**src/rtl/datagram_receiver.sv**
```systemverilog
// datagram_receiver: deserializes one broadcast frame (payload then check
// field, both LSB first), verifies the seeded XOR checksum, holds good frames
// in a shadow register and commits them to the display output only on
// commit_tick so a scene never changes mid-raster.
// Optional feature macro RX_TIMEOUT_EN: blank the output after TIMEOUT_TICKS
// commit ticks pass without a successful commit.
module datagram_receiver #(
  parameter int unsigned       MESSAGE_SIZE  = 16,
  parameter int unsigned       CHK_W         = 8,
  parameter logic [CHK_W-1:0]  CHK_SEED      = 8'hA5,
  parameter int unsigned       ERR_CNT_W     = 8,
  parameter int unsigned       TIMEOUT_TICKS = 60
) (
  input  logic                    clk,
  input  logic                    rst,
  input  logic                    ser_frame,
  input  logic                    ser_strobe,
  input  logic                    ser_data,
  input  logic                    commit_tick,
  output logic [MESSAGE_SIZE-1:0] datagram,
  output logic                    datagram_valid,
  output logic                    frame_ok,
  output logic                    frame_err,
  output logic [ERR_CNT_W-1:0]    err_count
);

  localparam int unsigned TOT  = MESSAGE_SIZE + CHK_W;
  localparam int unsigned BC_W = $clog2(TOT + 1);
  localparam int unsigned CP_W = (CHK_W > 1) ? $clog2(CHK_W) : 1;

  typedef enum logic [1:0] {IDLE, RECV, CHECK, WAIT_END} state_t;

  state_t                  state, state_next;
  logic                    frame_prev;
  logic [BC_W-1:0]         bit_cnt;
  logic [CP_W-1:0]         chk_pos;
  logic [CHK_W-1:0]        chk;
  logic [TOT-1:0]          shift_reg;
  logic [MESSAGE_SIZE-1:0] shadow;
  logic                    pending;

  logic start, shift, short_err, check_ok, check_bad;
  logic check_match;

  assign check_match = (shift_reg[TOT-1:MESSAGE_SIZE] == chk);

  // State register
  always_ff @(posedge clk) begin
    if (!rst) state <= IDLE;
    else      state <= state_next;
  end

  // Next-state and per-cycle control strobes
  always_comb begin
    state_next = state;
    start      = 1'b0;
    shift      = 1'b0;
    short_err  = 1'b0;
    check_ok   = 1'b0;
    check_bad  = 1'b0;
    unique case (state)
      IDLE: begin
        if (ser_frame && !frame_prev) begin
          start      = 1'b1;
          state_next = RECV;
        end
      end
      RECV: begin
        if (!ser_frame) begin
          short_err  = 1'b1;
          state_next = IDLE;
        end else if (ser_strobe) begin
          shift = 1'b1;
          if (bit_cnt == BC_W'(TOT - 1)) state_next = CHECK;
        end
      end
      CHECK: begin
        check_ok   = check_match;
        check_bad  = !check_match;
        state_next = WAIT_END;
      end
      WAIT_END: begin
        if (!ser_frame) state_next = IDLE;
      end
      default: state_next = IDLE;
    endcase
  end

  // Bit capture and running checksum; payload bit i folds into chk[i % CHK_W]
  always_ff @(posedge clk) begin
    if (!rst) begin
      // Treat the envelope as already high so a frame in progress at
      // reset release is not mistaken for a new one.
      frame_prev <= 1'b1;
      bit_cnt    <= '0;
      chk_pos    <= '0;
      chk        <= CHK_SEED;
      shift_reg  <= '0;
    end else begin
      frame_prev <= ser_frame;
      if (start) begin
        bit_cnt <= '0;
        chk_pos <= '0;
        chk     <= CHK_SEED;
      end else if (shift) begin
        shift_reg <= {ser_data, shift_reg[TOT-1:1]};
        bit_cnt   <= bit_cnt + 1'b1;
        if (bit_cnt < BC_W'(MESSAGE_SIZE)) begin
          chk[chk_pos] <= chk[chk_pos] ^ ser_data;
          if (chk_pos == CP_W'(CHK_W - 1)) chk_pos <= '0;
          else                             chk_pos <= chk_pos + 1'b1;
        end
      end
    end
  end

  // Result pulses and saturating error counter
  always_ff @(posedge clk) begin
    if (!rst) begin
      frame_ok  <= 1'b0;
      frame_err <= 1'b0;
      err_count <= '0;
    end else begin
      frame_ok  <= check_ok;
      frame_err <= short_err | check_bad;
      if ((short_err || check_bad) && (err_count != '1))
        err_count <= err_count + 1'b1;
    end
  end

`ifdef RX_TIMEOUT_EN
  localparam int unsigned TO_W = $clog2(TIMEOUT_TICKS + 1);
  logic [TO_W-1:0] idle_ticks;
`endif

  // Shadow capture and tick-aligned commit; a new good frame is written after
  // the commit so a same-cycle success stays pending for the next tick.
  always_ff @(posedge clk) begin
    if (!rst) begin
      shadow         <= '0;
      pending        <= 1'b0;
      datagram       <= '0;
      datagram_valid <= 1'b0;
`ifdef RX_TIMEOUT_EN
      idle_ticks     <= '0;
`endif
    end else begin
      if (commit_tick) begin
        if (pending) begin
          datagram       <= shadow;
          datagram_valid <= 1'b1;
          pending        <= 1'b0;
`ifdef RX_TIMEOUT_EN
          idle_ticks     <= '0;
`endif
        end
`ifdef RX_TIMEOUT_EN
        else if (idle_ticks != TO_W'(TIMEOUT_TICKS)) begin
          idle_ticks <= idle_ticks + 1'b1;
          if (idle_ticks == TO_W'(TIMEOUT_TICKS - 1)) begin
            datagram       <= '0;
            datagram_valid <= 1'b0;
          end
        end
`endif
      end
      if (check_ok) begin
        shadow  <= shift_reg[MESSAGE_SIZE-1:0];
        pending <= 1'b1;
      end
    end
  end

endmodule

```
**config.mk**
```make
export PLATFORM = ihp-sg13g2
export DESIGN_NAME = datagram_receiver
export DESIGN_NICKNAME = d
export VERILOG_FILES = /design/src/rtl/datagram_receiver.sv
export SDC_FILE = /design/constraint.sdc
export NUM_CORES = 1
export LEC_CHECK = 0
export ABC_AREA = 1
export BUFFER_PORTS_ARGS = -buffer_cell sg13g2_buf_1
export CAP_MARGIN = 30
export CORE_MARGIN = 20
export CORE_UTILIZATION = 59
export CTS_CLUSTER_SIZE = 4
export DETAILED_ROUTE_END_ITERATION = 10
export MAX_ROUTING_LAYER = Metal4
export PLACE_DENSITY = 0.91
export SETUP_SLACK_MARGIN = 0.2
export SLEW_MARGIN = 30
export SYNTH_ARGS = -nofsm -noshare
export SYNTH_HDL_FRONTEND = slang
export SYNTH_SLANG_ARGS = --single-unit
export TNS_END_PERCENT = 1
```
**constraint.sdc**
```tcl
create_clock -name clk -period 1.2 [get_ports clk]
set_input_delay 0.12 -clock clk [delete_from_list [all_inputs] [get_ports clk]]
set_output_delay 0.12 -clock clk [all_outputs]
set_load 0.01 [all_outputs]
```
# Yosys cells after proc, flatten, opt, wreduce, memory -nomap -nowiden
# Cells that the tools add are included.
[classes] addsub=3 multipliers=0 div_mod_pow=0 magnitude_cmp=3 eq_ne=11 shifts=0 mux=23 n_bitwise=4 reduce_logical=13
[op_table] cell="1-bit two-way mux" n=13
[op_table] cell="2-bit two-way mux" n=5
[op_table] cell="8-bit by 1-bit adder with 8-bit output, second input constant" n=1
[op_table] cell="8-bit bitwise mux" n=1
[op_table] cell="8-bit equality test" n=1
[op_table] cell="8-bit != test, second input constant" n=1
[op_table] cell="2-bit one-hot mux with 4 select lines" n=1
[op_table] cell="3-bit != test, second input constant" n=2
[op_table] cell="2-bit AND reduction" n=3
[op_table] cell="5-bit by 1-bit adder with 5-bit output, second input constant" n=1
[op_table] cell="5-bit equality test, second input constant" n=1
[op_table] cell="5-bit less-than comparator, second input constant" n=1
[op_table] cell="2-bit equality test, second input constant" n=2
[op_table] cell="3-bit by 4-bit less-than comparator with 1-bit output, second input constant" n=1
[op_table] cell="2-bit != test, second input constant" n=2
[op_table] cell="4-bit AND reduction" n=1
[op_table] cell="3-bit by 1-bit adder with 3-bit output, second input constant" n=1
[op_table] cell="1-bit binary-select mux with 3-bit select" n=1
[op_table] cell="1-bit demux with 3-bit select" n=1
[op_table] cell="3-bit equality test, second input constant" n=1
[op_table] cell="3-bit by 1-bit greater-or-equal comparator with 1-bit output, second input constant" n=1
[op_table] cell="1-bit logical AND" n=3
[op_table] cell="3-bit two-way mux" n=1
[op_table] cell="2-bit by 1-bit equality test with 1-bit output, second input constant" n=1
[op_table] cell="other kinds (8)" n=10
[word_totals] reg_bits=87 latchBits=0 ramBits=0 romBits=0 input_bits=6 out_inout_bits=27 elab_cells=70 mem_count=0

# Logic depth before layout (Yosys ltp)
# Gate-level depths: netlist (run 1).
[logic_depth] word_depth=6 depth_mapped=10 mapped_depth_nobuf=10

# Least setup slack after synthesis (run 1)
# Ideal clock, no wire load.
[synth_timing] path_type="register to register" startpoint="reg err_count[0]" endpoint="reg err_count[6]" setup_time_ns=0.122 arrival_time_ns=0.966 required_time_ns=1.078 slack_ns=0.112 path_stages_with_launch=11 path_buffers=0 period_less_slack_ns=1.088 path_cell_list="dfrbpq_1 nand3_1 nor2b_2 nand2_2 nor2b_2 nand2_2 inv_2 nand2_2 nand2_2 nand2_1 a21oi_2"
[synth_between] elab_chain_len=2 elab_cells_between_ends=3 cone_classes="add/sub: 1; eq/ne: 1; reduce/logical: 1"
[synth_rtl] element="start, declared" line_no="24" rtl="output logic [ERR_CNT_W-1:0] err_count"
[synth_rtl] element="start signal, assigned" line_no="127" rtl="err_count <= err_count + 1'b1;"
[synth_rtl] element="parallel branches: the longest is 2 deep, another holds 8-bit by 1-bit adder with 8-bit output"
# Parallel ways; which one is timed is not known.
# A chain may end at the register's enable or synchronous reset.

# Worst setup path after layout (run 1)
[layout_timing] startpoint="reg chk[6]" endpoint="reg shadow[0]"
[layout_between] elab_chain_len=2
[layout_rtl] element="start, declared" line_no="37" rtl="logic [CHK_W-1:0] chk;"
[layout_rtl] element="start signal, assigned by index" line_no="109" rtl="chk[chk_pos] <= chk[chk_pos] ^ ser_data;"
[layout_rtl] element="8-bit equality test" line_no="45" rtl="assign check_match = (shift_reg[TOT-1:MESSAGE_SIZE] == chk);"
[layout_rtl] element="1-bit two-way mux" line_no="61" rtl="unique case (state)"
[layout_rtl] element="end signal, assigned" line_no="168" rtl="shadow <= shift_reg[MESSAGE_SIZE-1:0];"
[layout_rtl] element="end, declared" line_no="39" rtl="logic [MESSAGE_SIZE-1:0] shadow;"
# No other way between the ends.

==> flow_metrics.tcl, run 1 <==
set metrics [dict create \
    drive_gt1_frac 0.141 \
    floorplan.initialDensity 0.619 \
    maxSlewHeadroom 0.913 \
    fin_util 0.779 \
    synth_area_sq_um 7200 \
    antenna_found_initial 0 \
    synthMuxAreaShare 0 \
    pwr-share-clk 0.313 \
    pwr_density_cell_nw_per_um2 657 \
    hpwl_mm 8.64 \
    gp_congestion 0.563 \
    cts.sinks 87 \
    port-buffer-count 32 \
    cts_tree "done" \
    finalInstanceArea_sq_um 9060 \
    crit_path_max_fanout 6 \
    ff2ff_setup_slack_ns 0.03 \
    yosysSeqAreaShare 0.592 \
    synth_comb_area_leader "compound AO/OA/AOI/OAI gates" \
    required_ns 1.39 \
    synthTopCellsByArea "dfrbpq_1 (59%), a21oi_1 (9.1%), o21ai_1 (7.9%)" \
    clock_skew_ns 0.00757 \
    post_drt_wl_per_cell_microns 22.1 \
    layout_setup_ws_ns 0.0314 \
    tap_cells 0 \
    die_w_microns 150 \
    rows 28 \
    root_buffer "buf_4" \
    vias 3541 \
    synthSimpleGateAreaFrac 0.121 \
    fin_crit_sh 0.974 \
    worst_r2r_startpoint "chk[6]$_SDFFE_PP0P_" \
    failed_checks "max-fanout violations" \
    n_fill_cell 426 \
    syn_to_final_growth_pct 25.9 \
    coreArea_sq_um 11600 \
    synth_cells 427 \
    setup_tns_ns 0 \
    synthFlopType "dfrbpq_1" \
    p_switching_uw 901 \
    synthTopCellsByCount "dfrbpq_1 (87), a21oi_1 (72), o21ai_1 (63)" \
    yosysWarnings 1 \
    yosysTopAreaCell "dfrbpq_1" \
    seqPwrFrac 0.661 \
    io_pins 33 \
    grt_pass1_vias 3242 \
    final_max_slew_viol_count 0 \
    largest_reg_flops 24 \
    dpl_cell_area_sq_um 8180 \
    clkTransAtPathRegs_ns 0.04 \
    outcome "finished with violations" \
    drv_fanout 1 \
    crit_type "register to register" \
    startpoint "chk[6]$_SDFFE_PP0P_" \
    synth_seq_cells 87 \
    h-tree-depth 4 \
    grt-ovfl-total 0 \
    grt_pass1_wl_mm 20.0 \
    p_sw_frac 0.151 \
    diodes 0 \
    crit_arrival_ns 1.36 \
    drtPass1Iterations 7 \
    period_needed_ns 1.17 \
    cts_buffer_depth 2 \
    synth.most_common_cell "dfrbpq_1" \
    worst_slew_pin_slew_ns 0.219 \
    synth.distinct_cells 26 \
    critPathCaptureType "register" \
    setup_viol 0 \
    syn_avg_cell_area_sq_um 16.9 \
    cap_violations 0 \
    ir_drop_mv 7.71 \
    intPower_mw 5.05 \
    synth_xor_area_frac 0.0303 \
    synth_top_area_share 0.592 \
    clock.fmax_ghz 0.856 \
    finalPower_mw 5.95 \
    grt_max_degree 17 \
    leakage_nw 226 \
    die-area_sq_um 22600 \
    place_ws_ns 0.0240 \
    numCtsBuffers 17 \
    finalNetCount 616 \
    grt_usage 0.108 \
    wl_mm 13.8 \
    hold_viol 0 \
    combPwrFrac 0.026 \
    drc 0 \
    insertion_delay_ns 0.34 \
    rsz0062_at_grt "true" \
    min_path_type "input pin to register" \
    ant_nets 0 \
    vias_per_cell 5.68 \
    worst_setup_path_start_kind "register" \
    first_iter_violations 285 \
    hp-start "rst" \
    die_h_microns 150 \
    synth_compound_area_frac 0.187 \
]
-- final timing paths --
path,end,depth (start not counted)
max,shadow[0]$_SDFFE_PN0P_,9
min,frame_err$_SDFF_PN0_,3
max reg2reg,shadow[0]$_SDFFE_PN0P_,9
min reg2reg,datagram[13]$_SDFFE_PN0P_,2
-- placed cells by master (no fill, tap or decap), types with 3 or more instances in the layout --
cell / instances
buf_4: 3
buf_8: 21
nor2b_2: 5
a22oi_1: 3
dfrbpq_2: 19
nor2_1: 20
dfrbpq_1: 68
xnor2_1: 12
inv_1: 61
tiehi: 87
nor2b_1: 11
o21ai_1: 63
nor3_1: 7
nand2_2: 15
nor2_2: 7
buf_1: 88
xor2_1: 3
nand2_1: 26
a21oi_2: 6
nand3_1: 10
buf_2: 9
a21oi_1: 72
-- metal layers --
layer | track usage | vias to the layer above | part of all wire | wire length, microns
Metal1 | - | 1765 | - | -
Metal5 | - | - | 0 | 0
Metal2 | 0.222 | 1631 | 0.58 | 7990
Metal4 | 0.00103 | 0 | 0.071 | 971
Metal3 | 0.103 | 145 | 0.35 | 4790
-- worst max-delay path, cell delays in order (launching register included) --
cell      delay [ns]
dfrbpq_2        0.20
xnor2_1         0.09
nand2_1         0.09
nor2_2          0.09
nand2_2         0.08
nor2b_2         0.08
buf_8           0.10
buf_2           0.10
o21ai_1         0.07
a21oi_1         0.12
-- layout make-up --
class,instances,area (sq um),area share
Clock buffer,23,435,0.0481
Clock inverter,9,49.0,0.00541
Inverter,54,308,0.0341
Multi-Input combinational cell,264,2500,0.276
Sequential cell,87,4300,0.474
Tie cell,87,631,0.0697
Timing Repair Buffer,99,840,0.0927
-- stage by stage --
stage                     hold slack, ns  std cells
after floorplan                    0.236        513
after global placement             0.274        564
after detailed placement           0.278        564
after CTS                        0.00734        613
after global routing              0.0275        623
final                             0.0396        623
-- cell families (layout without fill, tap and decap cells) --
logic type | count (synthesis) | count (layout)
simple gates | 105 | 105
compound gates | 144 | 144
other cells | 1 | 87
xor+xnor | 15 | 15
flops | 87 | 87
buf+inv | 75 | 185
-- repair_timing --
item                                   CTS  global route
cloned                                   0             0
setup endpoints to repair               58            69
pin swaps                                6             9
hold buffers                             1             0
gates resized for setup                 41             9
endpoints found under the hold margin    1             0
setup buffers                           16            10
-- power by group through the flow --
| stage | combinational (mW) | clock, mW | sequential (mW) |
|---|---|---|---|
| 5_1_grt | 0.175 | 2.00 | 3.93 |
| 3_5_place_dp | 0.132 | 0 | 3.97 |
| 6_report | 0.157 | 1.86 | 3.93 |
| 4_1_cts | 0.139 | 1.86 | 3.93 |
| 3_3_place_gp | 0.127 | 0 | 3.97 |
| 2_1_floorplan | 0.103 | 0 | 3.97 |
Note: power is estimated with default switching activity, not from simulation.
==> run 2, diff against run 1 <==
--- a/config.mk
+++ b/config.mk
@@ -7,11 +7,11 @@
 export LEC_CHECK = 0
 export ABC_AREA = 1
 export BUFFER_PORTS_ARGS = -buffer_cell sg13g2_buf_1
-export CAP_MARGIN = 30
 export CORE_MARGIN = 20
 export CORE_UTILIZATION = 59
 export CTS_CLUSTER_SIZE = 4
 export DETAILED_ROUTE_END_ITERATION = 10
+export HOLD_SLACK_MARGIN = 0.1
 export MAX_ROUTING_LAYER = Metal4
 export PLACE_DENSITY = 0.91
 export SETUP_SLACK_MARGIN = 0.2
==> run 2 against run 1 <==
Against the previous run: the run ends with max-fanout violations, negative setup slack unresolved; utilization rose by 0.14 points; non-clock buffer count did not move; clock power barely moved; sequential cell count did not move; register-to-register slack got worse by 0.04 ns; combinational power rose by 4%; worst hold slack improved by 0.098 ns; global-route usage rose by 0.23 points; die area did not move; cell count did not move; sequential power barely moved; fmax fell by 3.2%; critical endpoint is now err_count[1]$_SDFFE_PN0P_.
==> flow_metrics.tcl, run 2 (synthesis gave the netlist of run 1 again) <==
set metrics [dict create \
    leakage_nw 228 \
    rsz0062_at_grt "true" \
    antenna_found_initial 0 \
    drv_fanout 1 \
    clock.fmax_ghz 0.828 \
    grt-ovfl-total 0 \
    clock_skew_ns 0.0151 \
    rows 28 \
    coreArea_sq_um 11600 \
    gp_congestion 0.563 \
    port-buffer-count 32 \
    failed_checks "max-fanout violations, negative setup slack" \
    drc 0 \
    final_max_slew_viol_count 0 \
    crit_path_max_fanout 6 \
    finalNetCount 616 \
    syn_to_final_growth_pct 26.1 \
    crit_path_max_incr_delay_ns 0.19 \
    cts.sinks 87 \
    crit_family "simple AND/OR/NAND/NOR gates" \
    largest_reg_flops 24 \
    slowest_stage "dfrbpq_2" \
    placedCellCount 564 \
    period_needed_ns 1.21 \
    finalPower_mw 5.94 \
    h-tree-depth 4 \
    critPathCaptureType "register" \
    clkTransAtPathRegs_ns 0.04 \
    metal2_usage 0.224 \
    setup_viol 1 \
    ant_nets 0 \
    n_fill_cell 414 \
    outcome "finished with violations" \
    required_ns 1.42 \
    io_pins 33 \
    insertion_delay_ns 0.34 \
    final_common_cell "tiehi" \
    grt_pass1_wl_mm 20.4 \
    crit_arrival_ns 1.42 \
    grt-busiest-layer "Metal2" \
    diodes 0 \
    cts_buffer_depth 2 \
    wl_mm 13.9 \
    numCtsBuffers 17 \
    dr_wl_metal3_mm 4.85 \
    fin_crit_sh 1.01 \
    path_buf_inv 2 \
    layout_setup_ws_ns -0.00739 \
    layout_common_cells "tiehi (87), buf_1 (85), a21oi_1 (72), dfrbpq_1 (70), o21ai_1 (63)" \
    fin_cells 623 \
    die_w_microns 150 \
    ir_drop_mv 6.88 \
    first_iter_violations 283 \
    floorplan.initialDensity 0.619 \
    vias_per_cell 5.78 \
    grt_max_degree 17 \
    crit_type "register to register" \
    hold_viol 0 \
    maxSlewHeadroom 0.911 \
    cts_tree "done" \
    die-area_sq_um 22600 \
    worst_slew_pin_slew_ns 0.224 \
    use_metal4 0.00600 \
    worst_setup_path_start_kind "register" \
    tap_cells 0 \
    root_buffer "buf_4" \
    min_path_type "input pin to register" \
    wl_metal4_mm 1.37 \
    drtPass1Iterations 4 \
    post_drt_wl_per_cell_microns 22.2 \
    drive_gt1_frac 0.135 \
    grtUsagemetal3 0.103 \
    die_h_microns 150 \
    hpwl_mm 8.64 \
    grt_pass1_vias 3283 \
    pwr_density_cell_nw_per_um2 654 \
    path_cells "nand3_1, nor2b_2, nand2_2, nor2b_2, nand2_2, inv_2, nand2_2, nand2_2, buf_1, nand2_2, a21oi_2" \
    metal2_length_mm 7.63 \
    grt_usage 0.110 \
    cp_common_cell "nand2_2" \
    vias 3603 \
    cap_violations 0 \
]
[run 2: changes by cell type in the layout (fill, tap and decap cells not counted)]
cell / delta
nor2b_2: -2
nor2b_1: +2
dfrbpq_1: +2
buf_1: -3
dfrbpq_2: -2
dlygate4sd3_1: +3
[run 2: cell type report]
type	instances	area [sq um]	share of cell area
inverters	54	308	0.0340
multi-input cells	264	2490	0.274
tie cells	87	631	0.0696
repair buffers	99	867	0.0956
clock buffers	23	435	0.0480
clock inverters	9	49.0	0.00540
flip-flops and latches	87	4290	0.473
[run 2: timing repair]
action                     4_1_cts  5_1_grt
resized for setup               41        5
hold buffers                     4        0
setup endpoints to repair       58       69
hold endpoints to repair        11        0
pin swaps                        6        4
setup buffers                   16        7
[run 2: path summary, 6_finish.rpt]
| check | slack, ns | depth (start not counted) | startpoint | endpoint |
|---|---|---|---|---|
| max | -0.007 | 11 | err_count[0]$_SDFFE_PN0P_ | err_count[1]$_SDFFE_PN0P_ |
| min | 0.14 | 5 | ser_frame | state[0]$_SDFFE_PN0P_ |
| max reg2reg | -0.007 | 11 | err_count[0]$_SDFFE_PN0P_ | err_count[1]$_SDFFE_PN0P_ |
| min reg2reg | 0.28 | 2 | datagram[5]$_SDFFE_PN0P_ | datagram[5]$_SDFFE_PN0P_ |
[run 2: worst min-delay path: stages]
cell	delay (ns)
buf_1	0.08
nand2_2	0.06
nor2_1	0.07
inv_1	0.04
a21oi_1	0.06
[run 2: report_power, final]
group	switching [mW]	total [mW]	internal [mW]
sequential	0.00829	3.93	3.92
combinational	0.118	0.163	0.0448
clock	0.757	1.84	1.08
[run 2: layer usage]
layer   part of all wire  vias up
Metal3              0.35      236
Metal4             0.099        0
Metal5                 0        -
Metal1                 -     1770
Metal2              0.55     1597
[run 2: stage by stage]
| stage | hold WS [ns] | worst slack [ns] | setup TNS (ns) | util | instance area, sq um |
|---|---|---|---|---|---|
| final | 0.137 | -0.00739 | -0.00739 | 0.780 | 9070 |
| after global routing | 0.144 | -0.0806 | -0.223 | 0.780 | 9070 |
| after CTS | 0.109 | 0.119 | 0 | 0.773 | 8990 |
| after detailed placement | 0.278 | 0.0240 | 0 | 0.703 | 8180 |
| after global placement | 0.274 | 0.0504 | 0 | 0.703 | 8180 |
| after floorplan | 0.236 | 0.154 | 0 | - | 7830 |
